`src/rtl/regfile_mp_if.sv`:
```
// Bus bundle for regfile_mp: write port, reserve port, read ports and clear control.
// Strobes (clear, wr_en, rsv_en, rd_en) are sampled at the rising edge; there is no ready, busy is the only stall indication.
interface regfile_mp_if #(
  parameter int DATA_W = 16,
  parameter int ADDR_W = 5,
  parameter int NUM_RD = 2
);
  logic                     clear;
  logic                     busy;
  logic                     dbg_state;
  logic                     wr_en;
  logic [ADDR_W-1:0]        wr_addr;
  logic [DATA_W-1:0]        wr_data;
  logic [DATA_W/8-1:0]      wr_be;
  logic                     rsv_en;
  logic [ADDR_W-1:0]        rsv_addr;
  logic [NUM_RD-1:0]        rd_en;
  logic [NUM_RD*ADDR_W-1:0] rd_addr;
  logic [NUM_RD*DATA_W-1:0] rd_data;
  logic [NUM_RD-1:0]        rd_pend;

  modport master (
    output clear, wr_en, wr_addr, wr_data, wr_be, rsv_en, rsv_addr, rd_en, rd_addr,
    input  busy, dbg_state, rd_data, rd_pend
  );

  modport slave (
    input  clear, wr_en, wr_addr, wr_data, wr_be, rsv_en, rsv_addr, rd_en, rd_addr,
    output busy, dbg_state, rd_data, rd_pend
  );
endinterface

```
`src/rtl/regfile_mp.sv`:
```
// Multi-read-port register file with byte-enabled write, write-to-read bypass,
// per-entry pending scoreboard and a sequential clear sweep (no parallel reset of storage).
module regfile_mp #(
  parameter int DATA_W = 16,
  parameter int ADDR_W = 5,
  parameter int NUM_RD = 2
) (
  input  logic         clk,
  input  logic         reset,
  regfile_mp_if.slave  bus
);
  localparam int DEPTH = 2 ** ADDR_W;
  localparam int NB    = DATA_W / 8;

  typedef enum logic {ST_READY = 1'b0, ST_CLEAR = 1'b1} state_t;

  state_t            state_q, state_d;
  logic [ADDR_W-1:0] ptr_q, ptr_d;
  logic [DATA_W-1:0] mem [DEPTH];
  logic [DEPTH-1:0]  pend_q, pend_d;
  logic              ready, clear_ok, wr_ok, rsv_ok;

  // reset overrides everything, so qualify all READY-side actions with it
  assign ready    = (state_q == ST_READY) && !reset;
  assign clear_ok = ready && bus.clear;
  assign wr_ok    = ready && !bus.clear && bus.wr_en  && (bus.wr_addr  != '0);
  assign rsv_ok   = ready && !bus.clear && bus.rsv_en && (bus.rsv_addr != '0);

  assign bus.busy      = (state_q == ST_CLEAR);
  assign bus.dbg_state = state_q;

  always_comb begin
    state_d = state_q;
    ptr_d   = ptr_q;
    unique case (state_q)
      ST_READY: begin
        if (bus.clear) begin
          state_d = ST_CLEAR;
          ptr_d   = ADDR_W'(1);
        end
      end
      ST_CLEAR: begin
        ptr_d = ptr_q + ADDR_W'(1);
        if (ptr_q == ADDR_W'(DEPTH - 1)) state_d = ST_READY;
      end
      default: state_d = ST_READY;
    endcase
  end

  always_ff @(posedge clk) begin
    if (reset) begin
      state_q <= ST_CLEAR;
      ptr_q   <= ADDR_W'(1);
    end else begin
      state_q <= state_d;
      ptr_q   <= ptr_d;
    end
  end

  // Storage has no reset so it can map onto RAM; entry 0 is never written.
  always_ff @(posedge clk) begin
    if (state_q == ST_CLEAR) begin
      mem[ptr_q] <= '0;
    end else if (wr_ok) begin
      for (int b = 0; b < NB; b++) begin
        if (bus.wr_be[b]) mem[bus.wr_addr][8*b +: 8] <= bus.wr_data[8*b +: 8];
      end
    end
  end

  // Reserve is applied after the write-clear so it wins on a same-address collision.
  always_comb begin
    pend_d = pend_q;
    if (clear_ok) begin
      pend_d = '0;
    end else begin
      if (wr_ok)  pend_d[bus.wr_addr]  = 1'b0;
      if (rsv_ok) pend_d[bus.rsv_addr] = 1'b1;
    end
  end

  always_ff @(posedge clk) begin
    if (reset) pend_q <= '0;
    else       pend_q <= pend_d;
  end

  for (genvar p = 0; p < NUM_RD; p++) begin : g_rd
    logic [ADDR_W-1:0] addr;
    logic [DATA_W-1:0] word, data_q, data_d;
    logic              pnd_q, pnd_d;

    assign addr = bus.rd_addr[p*ADDR_W +: ADDR_W];

    always_comb begin
      word = mem[addr];
      if (wr_ok && (bus.wr_addr == addr)) begin
        for (int b = 0; b < NB; b++) begin
          if (bus.wr_be[b]) word[8*b +: 8] = bus.wr_data[8*b +: 8];
        end
      end
      data_d = data_q;
      pnd_d  = pnd_q;
      if (bus.rd_en[p]) begin
        if ((state_q == ST_CLEAR) || (addr == '0)) begin
          data_d = '0;
          pnd_d  = 1'b0;
        end else if (clear_ok) begin
          // the accepting cycle still sees pre-clear contents, unbypassed
          data_d = mem[addr];
          pnd_d  = pend_q[addr];
        end else begin
          data_d = word;
          pnd_d  = pend_d[addr];
        end
      end
    end

    always_ff @(posedge clk) begin
      if (reset) begin
        data_q <= '0;
        pnd_q  <= 1'b0;
      end else begin
        data_q <= data_d;
        pnd_q  <= pnd_d;
      end
    end

    assign bus.rd_data[p*DATA_W +: DATA_W] = data_q;
    assign bus.rd_pend[p]                  = pnd_q;
  end
endmodule

```
`src/flat_wrapper.sv`:
```
// flat-port wrapper written by rule: the top's interface ports become plain ports
module regfile_mp_flat 
#(
  parameter int DATA_W = 16,
  parameter int ADDR_W = 5,
  parameter int NUM_RD = 2
)
  (clk, reset, bus_clear, bus_wr_en, bus_wr_addr, bus_wr_data, bus_wr_be, bus_rsv_en, bus_rsv_addr, bus_rd_en, bus_rd_addr, bus_busy, bus_dbg_state, bus_rd_data, bus_rd_pend);
  regfile_mp_if #(.DATA_W(DATA_W), .ADDR_W(ADDR_W), .NUM_RD(NUM_RD)) bus_i ();
  input  logic clk;
  input  logic reset;
  input wire logic [$bits(bus_i.clear)-1:0] bus_clear;
  input wire logic [$bits(bus_i.wr_en)-1:0] bus_wr_en;
  input wire logic [$bits(bus_i.wr_addr)-1:0] bus_wr_addr;
  input wire logic [$bits(bus_i.wr_data)-1:0] bus_wr_data;
  input wire logic [$bits(bus_i.wr_be)-1:0] bus_wr_be;
  input wire logic [$bits(bus_i.rsv_en)-1:0] bus_rsv_en;
  input wire logic [$bits(bus_i.rsv_addr)-1:0] bus_rsv_addr;
  input wire logic [$bits(bus_i.rd_en)-1:0] bus_rd_en;
  input wire logic [$bits(bus_i.rd_addr)-1:0] bus_rd_addr;
  output wire logic [$bits(bus_i.busy)-1:0] bus_busy;
  output wire logic [$bits(bus_i.dbg_state)-1:0] bus_dbg_state;
  output wire logic [$bits(bus_i.rd_data)-1:0] bus_rd_data;
  output wire logic [$bits(bus_i.rd_pend)-1:0] bus_rd_pend;
  assign bus_i.clear = bus_clear;
  assign bus_i.wr_en = bus_wr_en;
  assign bus_i.wr_addr = bus_wr_addr;
  assign bus_i.wr_data = bus_wr_data;
  assign bus_i.wr_be = bus_wr_be;
  assign bus_i.rsv_en = bus_rsv_en;
  assign bus_i.rsv_addr = bus_rsv_addr;
  assign bus_i.rd_en = bus_rd_en;
  assign bus_i.rd_addr = bus_rd_addr;
  assign bus_busy = bus_i.busy;
  assign bus_dbg_state = bus_i.dbg_state;
  assign bus_rd_data = bus_i.rd_data;
  assign bus_rd_pend = bus_i.rd_pend;
  regfile_mp #(.DATA_W(DATA_W), .ADDR_W(ADDR_W), .NUM_RD(NUM_RD)) u_core (.clk(clk), .reset(reset), .bus(bus_i));
endmodule
```
`config.mk`:
```
export PLATFORM = ihp-sg13g2
export DESIGN_NAME = regfile_mp_flat
export DESIGN_NICKNAME = d
export VERILOG_FILES = /design/src/rtl/regfile_mp_if.sv /design/src/rtl/regfile_mp.sv /design/src/flat_wrapper.sv
export SDC_FILE = /design/constraint.sdc
export NUM_CORES = 1
export LEC_CHECK = 0
export BUFFER_PORTS_ARGS = -buffer_cell sg13g2_buf_2
export CAP_MARGIN = 20
export CORE_ASPECT_RATIO = 1.25
export CORE_MARGIN = 18
export CORE_UTILIZATION = 50
export CTS_CLUSTER_SIZE = 8
export DETAILED_ROUTE_END_ITERATION = 7
export HOLD_SLACK_MARGIN = 0.03
export PLACE_DENSITY = 0.67
export SLEW_MARGIN = 5
export SYNTH_ARGS = -nofsm -noshare
export SYNTH_HDL_FRONTEND = slang
export SYNTH_SLANG_ARGS = --single-unit
```
`constraint.sdc`:
```
create_clock -name clk -period 2.8 [get_ports clk]
set_input_delay 0.42 -clock clk [delete_from_list [all_inputs] [get_ports clk]]
set_output_delay 0.42 -clock clk [all_outputs]
set_load 0.01 [all_outputs]
```
Word level (Yosys, flattened, before mapping). Memory sizes are Yosys's and may differ from the RTL's. Cells that the tools add are included.

Output and inout bits: 36. Register bits: 72. RAM bits: 512. Logic and storage cells: 91. Input port bits: 45. Memories kept: 1.

Equality and inequality tests: 4. $lt $le $gt $ge: 6. Reductions and logical operators: 20. Bitwise logic cells: 4. Add/sub/neg operators: 1. Mux-type cells: 48.

Memories: u_core.mem (depth 32, bits a word 16, read ports 2, clocked after Yosys merged registers in 0, wr ports 1, RTL line regfile_mp.sv:19) `logic [DATA_W-1:0] mem [DEPTH];`.

Operator list (count): 32-bit two-way mux (4); 16-bit two-way mux (7); 32-bit AND (1); 8-bit two-way mux (4); 32-bit inverter (1); 32-bit bitwise OR (1); 5-bit by 6-bit less-than comparator with 1-bit output (second input constant) (4); 1-bit two-way mux (22); 1-bit binary-select mux with 5-bit select (4); 16-bit OR reduction (1); 1-bit logical AND (11); 1-bit demux with 5-bit select (2); 5-bit equality test (2); 5-bit by 1-bit >= comparator with 1-bit output (second input constant) (2); 5-bit zero test (2); 5-bit two-way mux (2); 5-bit one-hot mux with 2 select lines (1); 5-bit nonzero test (2); 5-bit by 1-bit adder with 5-bit output (second input constant) (1); 5-bit equality test (second input constant) (1); 1-bit zero test (2); 1-bit logical OR (2); 2-bit two-way mux (1); 2-bit != test (second input constant) (1); 2 further kinds (2).

Depth between registers and ports, before layout. Gate-level depths: netlist of the first run.

Word-level depth: 15. Depth in mapped cells: 14. Depth with buffers taken out: 8.

Least setup slack after synthesis of the first run. No wires, ideal clock.

Path type: input-to-reg. From: in bus_clear. To: mem u_core.mem[19][10]. Arrival time: 1.698 ns. Required time: 2.678 ns. Path buffers: 5. Setup time: 0.122 ns. Stages on the path: 13. Setup slack: 0.980 ns. Cells stage by stage: buf_8 or3_1 buf_4 nor2_2 and3_2 buf_4 nand2_1 o21ai_1 nor2b_2 buf_8 nor2b_1 buf_4 mux2_1.

Word-level cells in the longest chain between the ends: 9. Elaborated cells between the ends (all ways): 14. Classes of those cells: mux (9); reduce/logical (5).

Ends and longest elaborated chain: from (decl) (RTL line flat_wrapper.sv:12) `input wire logic [$bits(bus_i.clear)-1:0] bus_clear;`; 1-bit zero test (*) (RTL line regfile_mp.sv:26) `assign wr_ok = ready && !bus.clear && bus.wr_en && (bus.wr_addr != '0);`; 1-bit logical AND (*) (3 in series) (RTL line regfile_mp.sv:26); 1-bit two-way mux (RTL line regfile_mp.sv:64) `end else if (wr_ok) begin`; 1-bit two-way mux (RTL line regfile_mp.sv:62) `if (state_q == ST_CLEAR) begin`; 1-bit two-way mux (implied by the code) (RTL line regfile_mp.sv:66) `if (bus.wr_be[b]) mem[bus.wr_addr][8*b +: 8] <= bus.wr_data[8*b +: 8];`; 16-bit OR reduction (no source line); 16-bit two-way mux (no source line), or another cell as far along; to (decl) (RTL line regfile_mp.sv:19).

Every way passes the cells marked *; elsewhere a longest branch is shown, timed or not.

Worst setup path in the final report of the first run.
From: reg u_core.state_q (netlist: u_core.bus.busy). To: mem u_core.mem[10][12].

Word-level cells in the longest chain between the ends: 10. Elaborated cells between the ends (all ways): 17. Classes of those cells: mux (11); bitwise (1); reduce/logical (5).

Ends and longest elaborated chain: from (decl) (RTL line regfile_mp.sv:17) `state_t state_q, state_d;`; from (signal assigned) (RTL line regfile_mp.sv:55) `state_q <= state_d;`; 1-bit inverter; 1-bit logical AND (RTL line regfile_mp.sv:24) `assign ready = (state_q == ST_READY) && !reset;`; 1-bit logical AND (3 in series) (RTL line regfile_mp.sv:26); 1-bit two-way mux (RTL line regfile_mp.sv:64); 1-bit two-way mux (RTL line regfile_mp.sv:62); 1-bit two-way mux (implied by the code) (RTL line regfile_mp.sv:66); 16-bit OR reduction (no source line); 16-bit two-way mux (no source line), or another cell as far along.

Several ways; a longest one is shown, not always the timed one.

==> results of run 1 <==
-- per-layer routing --
layer	share of wire [%]	global-route usage [%]
Metal5	0.38	0.116
Metal4	6.2	1.30
Metal3	44	19.3
Metal2	50	29.5
-- where the power goes --
| group | switching [W] | total (W) | internal, W |
|---|---|---|---|
| registers | 0.0000134 | 0.0113 | 0.0113 |
| logic | 0.000638 | 0.00121 | 0.000571 |
| clock network | 0.00261 | 0.00764 | 0.00503 |
-- synthesized netlist by cell type, types with 25 or more instances --
library cell	n	share of area, %
nand3_1	29	0.43
mux2_1	672	20
nand2_1	124	1.5
buf_2	107	1.6
a21oi_1	95	1.4
a221oi_1	84	2.0
nand2b_1	25	0.37
dfrbpq_1	584	47
and2_1	95	1.4
buf_4	83	2.0
o21ai_1	90	1.3
nor2_1	79	0.93
a22oi_1	73	1.3
nand4_1	25	0.44
mux4_1	214	13
nor3_1	26	0.38
nor2_2	25	0.44
buf_1	137	1.6
-- state kept, by name, summed over array words and instances, names as in the netlist --
signal / cells
u_core.g_rd.pnd_q: 2
u_core.bus.busy: 1
u_core.pend_q: 32
u_core.ptr_q: 5
u_core.g_rd.data_q: 32
u_core.mem: 512
-- stage by stage --
step / cells / hold WS, ns / area (µm²) / setup WS (ns) / util (%)
2_1_floorplan: 3304 / 0.264 / 65700 / 0.980 / -
3_3_place_gp: 3412 / 0.276 / 65700 / 0.298 / 54.0
3_5_place_dp: 3412 / 0.280 / 65700 / 0.318 / 54.0
4_1_cts: 3509 / 0.228 / 70100 / 0.562 / 57.6
5_1_grt: 3509 / 0.241 / 70100 / 0.417 / 57.6
6_report: 3509 / 0.275 / 70100 / 0.505 / 57.6
-- kinds of logic (layout without fill, tap and decap cells) --
family	after synthesis	after routing	share of synthesized area, %
AOI/OAI and AO/OA	352	352	6.22
xor gates and xnor gates	16	16	0.378
buffers and inverters	365	570	6.10
DFF	584	584	46.6
muxes	886	886	33.1
other	1	584	0.0118
and+or+nand+nor	517	517	7.62
-- critical path: stages, from the launching register on --
cell and delay [ns]:
dfrbpq_1 0.25, or3_1 0.20, nor2_2 0.08, nand3_1 0.14, buf_1 0.17, nand2_1 0.06
o21ai_1 0.07, buf_1 0.20, nand2b_1 0.33, nor2_1 0.18, buf_1 0.27, mux2_1 0.22
-- worst min-delay path by stage --
stage,from,to,cells after the start,slack [ns]
CTS,reset,u_core.g_rd[0].data_q[12]$_SDFFE_PP0P_,2,0.23
global route,reset,u_core.g_rd[0].data_q[12]$_SDFFE_PP0P_,2,0.24
finish,reset,u_core.g_rd[0].data_q[12]$_SDFFE_PP0P_,2,0.28
detailed placement,u_core.mem[0][15]$_DFFE_PP_,u_core.mem[0][15]$_DFFE_PP_,1,0.28
floorplan,u_core.mem[0][0]$_DFFE_PP_,u_core.mem[0][0]$_DFFE_PP_,1,0.26
global placement,u_core.mem[0][14]$_DFFE_PP_,u_core.mem[0][14]$_DFFE_PP_,1,0.28
-- final cells by class --
cell class | count | area, µm²
Sequential cell | 584 | 28600
Clock buffer | 97 | 4400
Fill cell | 6086 | 51700
Inverter | 19 | 107
Timing Repair Buffer | 454 | 3700
Tie cell | 584 | 4240
Multi-Input combinational cell | 1771 | 29100
==> results.toml, run 1 <==
[route]
drtAntennaViolNets = 0
wl_metal2_mm = 71.4
wl_mm = 144
drt_iter0_drc = 1862
drc = 0
drt_first_pass_iters = 5
vias = 24600
dr_wl_metal3_mm = 63.1
wl_per_cell_um = 41.0
avgViaCountPerCell = 7.00
route.metal4.wl_mm = 8.89

[setup_path]
reg2reg_from = "u_core.bus.busy$_SDFF_PP1_"
crit_path_max_fanout = 8
r2r_slack_ns = 0.51
crit_path_end = "u_core.mem[10][12]$_DFFE_PP_"
worst-endpoint-required_ns = 3.01
reg2reg_to = "u_core.mem[10][12]$_DFFE_PP_"
endpoint_kind = "flop"
critical_path_class = "reg2reg"
startpoint = "u_core.bus.busy$_SDFF_PP1_"
cp.arrival_ns = 2.50
worstSetupStartpointType = "flop"
worstRegToRegCells = 11

[logic_synthesis]
syn_area_um2 = 61400
yosysSeqAreaShare_pct = 46.6
synthFlopType = "dfrbpq_1"
netlist_instances = 2721
ys_warn_count = 1
syn_avg_cell_area_um2 = 22.6
ys_ff_latch = 584
ys_types = 40

[cells_and_area]
antenna_cells = 0
area_growth_pct = 14.1
layout.nets = 3549
layout_common_cells = "mux2_1 (672), dfrbpq_1 (584), tiehi (584)"
final_common_cell = "mux2_1"
drive_gt1_share_pct = 8.61

[status]
violations = "fanout limit"
status = "finished, violations left"

[job]
max_cap_violations = 0

[die]
io_pins = 81
fp.coreArea_um2 = 122000
die_w_um = 350
initial_core_util_pct = 50.4
die_area_um2 = 150000
taps = 0
num_rows = 103
die_h_um = 428

[clocking]
cts_tree = "done"
hold_buffers = 0
numCtsBuffers = 90
insertion_delay_ns = 0.35
cts_setup_buffers = 0
clock_sinks = 584
path_clk_slew_ns = 0.03
htreeDepth = 4
cts-resized-gates = 0
cts_root_buffer = "buf_16"
clock_path_buffers = 3

[global_routing]
grt_pass1_vias = 25200
grt.total_usage_pct = 12.3
grt_antenna_before_repair = 0
grt-ovfl-total = 0
grt_max_degree = 17
grt_pass1_wl_mm = 209

[sta]
relSlewSlack_pct = 78.4
rsz0062_at_grt = "no"
fin_setup_tns_ns = 0
clock_skew_ns = 0.0300
min_period_over_period_pct = 82.0
fanout_violations = 1
finalSetupViolations = 0
tightest_slew_ns = 0.541
max_freq_mhz = 436
min_period_ns = 2.29
finalHoldViolCount = 0
maxSlewViolCount = 0

[power_and_ir_drop]
power.density_nw_per_um2 = 288
leakage_nw = 3670
ir_worst_vdd_mv = 13.2
finalPower_w = 0.0202

[placed_design]
io_buffers = 80
gp_congestion = 0.587
hpwlAfterDp_mm = 111

[min_path]
worst_hold_path_type = "in2reg"
No activity file was read; power rests on OpenSTA's default activity.
==> run 2: changes to the inputs <==
- PLACE_DENSITY: 0.67 -> 0.7
- clock period: 2.8 -> 1.9 ns (I/O delays scaled with it)
==> run 2 against run 1 <==
The run still ends with fanout limit unresolved. Final cell count increased by 5.4%. Count of clock-buffer cells in the layout unchanged. Hold slack got worse by 0.012 ns. Setup slack got worse by 0.43 ns. Critical path depth unchanged. First-iteration DRC count increased by 8.9%. Sequential share of layout area decreased by 2.3 points. Power increased by 48%. Critical path type unchanged. Largest cell class unchanged.
==> results.toml, run 2 (synthesis results as in run 1) <==
[clocking]
clock_path_buffers = 3
cts_tree = "done"
cts_root_buffer = "buf_16"
hold_buffers = 0
path_clk_slew_ns = 0.03
insertion_delay_ns = 0.34
htreeDepth = 4
numCtsBuffers = 90
clock_sinks = 584

[sta]
max_freq_mhz = 549
clock_skew_ns = 0.0199
rsz0062_at_grt = "no"
tightest_slew_ns = 0.439
min_period_over_period_pct = 95.8
finalHoldViolCount = 0
fanout_violations = 1
hold_ws_ns = 0.263
maxSlewViolCount = 0
fin_setup_tns_ns = 0
relSlewSlack_pct = 82.5
finalSetupViolations = 0
min_period_ns = 1.82

[die]
die_h_um = 428
die_area_um2 = 150000
die_w_um = 350
taps = 0
io_pins = 81
initial_core_util_pct = 50.4
num_rows = 103
fp.coreArea_um2 = 122000

[setup_path]
worstRegToRegCells = 11
worst-endpoint-required_ns = 2.10
cp.arrival_ns = 2.02
critical_path_class = "reg2reg"
crit_path_max_fanout = 8
startpoint = "u_core.bus.busy$_SDFF_PP1_"
reg2reg_from = "u_core.bus.busy$_SDFF_PP1_"
endpoint_kind = "flop"
reg2reg_to = "u_core.mem[27][12]$_DFFE_PP_"
worstSetupStartpointType = "flop"
r2r_slack_ns = 0.08

[global_routing]
grt_antenna_before_repair = 0
grt_pass1_vias = 26100
grt-ovfl-total = 0
grt.total_usage_pct = 12.5
grt_max_degree = 17
grt_pass1_wl_mm = 214

[route]
drt_first_pass_iters = 5
drc = 0
wl_mm = 146
wl_metal2_mm = 74.1
wl_per_cell_um = 39.5
drtAntennaViolNets = 0
route.metal4.wl_mm = 9.76
drt_iter0_drc = 2027
avgViaCountPerCell = 6.88
vias = 25500
dr_wl_metal3_mm = 61.6

[power_and_ir_drop]
ir_worst_vdd_mv = 12.1
leakage_nw = 3520
power.density_nw_per_um2 = 402

[cells_and_area]
layout.nets = 3740
area_growth_pct = 21.0
final_common_cell = "mux2_1"
layout_common_cells = "mux2_1 (672), tiehi (584), dfrbpq_1 (583)"
antenna_cells = 0
register_area_um2 = 28600
multiInputGateArea_um2 = 29100
largest_reg_flops = 512
fillCellCount = 5792
instances_no_fill = 3700
utilization_pct = 61.0
drive_gt1_share_pct = 14.6
top_register = "u_core.mem"
reg.largest.list = "u_core.mem: 512 flops, u_core.g_rd.data_q: 32 flops, u_core.pend_q: 32 flops"

[placed_design]
hpwlAfterDp_mm = 114
io_buffers = 80
place_inst = 3591
gp_congestion = 0.577

[status]
violations = "fanout limit"
status = "finished, violations left"

[min_path]
worst_hold_path_type = "in2reg"
hp-start = "bus_wr_data[1]"
whs_path_depth = 4
hold_end = "u_core.g_rd[1].data_q[1]$_SDFFE_PP0P_"

[job]
max_cap_violations = 0
==> run 2: worst max path at each step <==
stage,slack (ns),end
after global routing,0.004,u_core.mem[22][4]$_DFFE_PP_
final,0.08,u_core.mem[27][12]$_DFFE_PP_
after detailed placement,-0.14,u_core.mem[14][5]$_DFFE_PP_
after floorplan,0.21,u_core.mem[19][10]$_DFFE_PP_
after global placement,-0.16,u_core.mem[3][2]$_DFFE_PP_
after CTS,-0.01,u_core.mem[3][11]$_DFFE_PP_
==> run 2: report_power, final <==
group	internal [W]	switching [W]
sequential	0.0167	0.0000222
clock	0.00741	0.00381
combinational	0.00101	0.000960
total	0.0251	0.00479
==> run 2: worst max-delay path, stage by stage, from the launching register on <==
cell and delay [ns]:
dfrbpq_2 0.22, or3_1 0.19, nor2_2 0.09, nand3_1 0.10, buf_4 0.10, buf_1 0.10, o21ai_1 0.16, nand2_1 0.11
buf_4 0.12, nor2_1 0.17, buf_8 0.15, mux2_1 0.17
==> run 2: timing repair <==
action | 4_1_cts | 5_1_grt
pin swaps | 3 | 3
setup buffers | 5 | 7
cloned | 0 | 0
setup endpoints to repair | 32 | 212
resized for setup | 1 | 6
==> run 2: through the flow <==
stage | total power (W) | area, µm² | worst slack [ns]
2_1_floorplan | 0.0182 | 65700 | 0.215
3_3_place_gp | 0.0188 | 69800 | -0.164
3_5_place_dp | 0.0188 | 69800 | -0.145
4_1_cts | 0.0299 | 74200 | -0.0144
5_1_grt | 0.0305 | 74300 | 0.00352
6_report | 0.0299 | 74300 | 0.0794
==> run 2: routing by layer <==
layer   global-route usage (%)  share of wire, %  vias up
Metal5                   0.114              0.33        -
Metal4                    1.01               6.7       31
Metal3                    19.0                42     1162
Metal2                    30.9                51    12100
Metal1                       -                 -    12200
==> run 2: cell type report <==
class	count	area share [%]
Sequential cell	584	38.5
Tie cell	584	5.70
Multi-Input combinational cell	1771	39.1
Inverter	19	0.144
Timing Repair Buffer	645	10.6
Clock buffer	97	5.92
==> run 3: changes to the inputs <==
- PLACE_DENSITY: 0.7 -> 0.67
- clock period: 1.9 -> 2.1 ns (I/O delays scaled with it)
==> run 3 against run 2 <==
The run still ends with fanout limit unresolved. Clock power shrank 9.8%. Power shrank 9.8%. Core utilization shrank 1.5 points. Sequential power shrank 9.6%. Largest cell class unchanged.
==> results.toml, run 3 (synthesis results as in run 1) <==
[status]
status = "finished, violations left"
violations = "fanout limit"

[sta]
rsz0062_at_grt = "no"
fanout_violations = 1
finalHoldViolCount = 0
relSlewSlack_pct = 81.7
clock_skew_ns = 0.0297
tightest_slew_ns = 0.458
fin_setup_tns_ns = 0
min_period_over_period_pct = 97.9
finalSetupViolations = 0
max_freq_mhz = 486
min_period_ns = 2.06
maxSlewViolCount = 0

[placed_design]
hpwlAfterDp_mm = 113
io_buffers = 80
gp_congestion = 0.574
dpl_cell_area_um2 = 68000

[setup_path]
worstSetupStartpointType = "flop"
crit_path_max_fanout = 6
critical_path_class = "reg2reg"
cp.arrival_ns = 2.22
endpoint_kind = "flop"
worst-endpoint-required_ns = 2.26

[clocking]
insertion_delay_ns = 0.35
clock_path_buffers = 3
clock_sinks = 584
cts_tree = "done"
cts_root_buffer = "buf_16"
numCtsBuffers = 90
htreeDepth = 4
path_clk_slew_ns = 0.03

[min_path]
worst_hold_path_type = "in2reg"

[cells_and_area]
drive_gt1_share_pct = 12.3
largest_reg_flops = 512
area_growth_pct = 18.0
reg.largest.list = "u_core.mem: 512 flops, u_core.g_rd.data_q: 32 flops, u_core.pend_q: 32 flops"
utilization_pct = 59.5
top_register = "u_core.mem"
antenna_cells = 0
final_common_cell = "mux2_1"
final_area_um2 = 72500
layout.nets = 3664
layout_common_cells = "mux2_1 (672), dfrbpq_1 (584), tiehi (584)"

[route]
wl_mm = 145
wl_per_cell_um = 40.1
dr_wl_metal3_mm = 62.3
vias = 24900
drtAntennaViolNets = 0
drc = 0
drt_first_pass_iters = 5
wl_metal2_mm = 73.6
route.metal4.wl_mm = 9.10
avgViaCountPerCell = 6.88
drt_iter0_drc = 1977

[die]
fp.coreArea_um2 = 122000
num_rows = 103
io_pins = 81
die_w_um = 350
die_area_um2 = 150000
die_h_um = 428
initial_core_util_pct = 50.4
taps = 0

[power_and_ir_drop]
leakage_nw = 3580
ir_worst_vdd_mv = 9.38
power.density_nw_per_um2 = 372
finalPower_w = 0.0270

[job]
max_cap_violations = 0

[global_routing]
grt_max_degree = 17
grt-ovfl-total = 0
grt_pass1_wl_mm = 210
grt_pass1_vias = 25400
grt_antenna_before_repair = 0
grt.total_usage_pct = 12.4
-- run 3: cell types whose count changed in the layout (fill, tap and decap cells not counted), sizes merged --
cell         before  now
buf             742  665
dlygate4sd3       0    1
-- run 3: power breakdown --
| group | internal (W) | switching [W] | total [W] |
|---|---|---|---|
| clock network | 0.00670 | 0.00344 | 0.0101 |
| registers | 0.0151 | 0.0000179 | 0.0151 |
| logic | 0.000837 | 0.000863 | 0.00170 |
-- run 3: worst paths after layout --
| kind | slack [ns] | from | depth (start not counted) | end |
|---|---|---|---|---|
| setup / recovery | 0.04 | u_core.bus.busy$_SDFF_PP1_ | 8 | u_core.g_rd[0].pnd_q$_SDFFE_PP0P_ |
| hold / removal | 0.28 | bus_wr_data[6] | 4 | u_core.g_rd[0].data_q[6]$_SDFFE_PP0P_ |
| setup reg to reg | 0.04 | u_core.bus.busy$_SDFF_PP1_ | 8 | u_core.g_rd[0].pnd_q$_SDFFE_PP0P_ |
| hold reg to reg | 0.29 | u_core.mem[0][12]$_DFFE_PP_ | 1 | u_core.mem[0][12]$_DFFE_PP_ |
-- run 3: per-stage QoR --
stage	worst slack (ns)	hold WS (ns)	instances
floorplan	0.385	0.264	3304
global placement	-0.185	0.275	3519
detailed placement	-0.189	0.280	3519
CTS	0.0138	0.0346	3616
global route	0.000558	0.173	3624
finish	0.0433	0.282	3624
-- run 3: area by class of cell --
cell class | instances | area (µm²)
Sequential cell | 584 | 28600
Timing Repair Buffer | 569 | 6070
Multi-Input combinational cell | 1771 | 29100
Fill cell | 5969 | 49300
Inverter | 19 | 107
Tie cell | 584 | 4240
Clock buffer | 97 | 4400
-- run 3: layer usage --
| layer | up-vias | part of all wire (%) | track usage, % |
|---|---|---|---|
| Metal1 | 12000 | - | - |
| Metal2 | 11800 | 51 | 30.4 |
| Metal3 | 1040 | 43 | 19.2 |
| Metal4 | 35 | 6.3 | 1.05 |
| Metal5 | - | 0.16 | 0.0137 |
-- run 3: what timing repair did --
action | in CTS | in global routing
resized for setup | 0 | 3
setup buffers | 0 | 7
hold endpoints to repair | 0 | 1
setup endpoints to repair | 0 | 108
hold buffers | 0 | 1
-- run 3: worst max-delay path: stages (launching register included) --
cell and delay (ns):
dfrbpq_1 0.21, buf_1 0.12, or2_1 0.20, nor4_2 0.38, a22oi_1 0.20, mux4_1 0.25
a221oi_1 0.19, nor3_1 0.09, a221oi_1 0.25
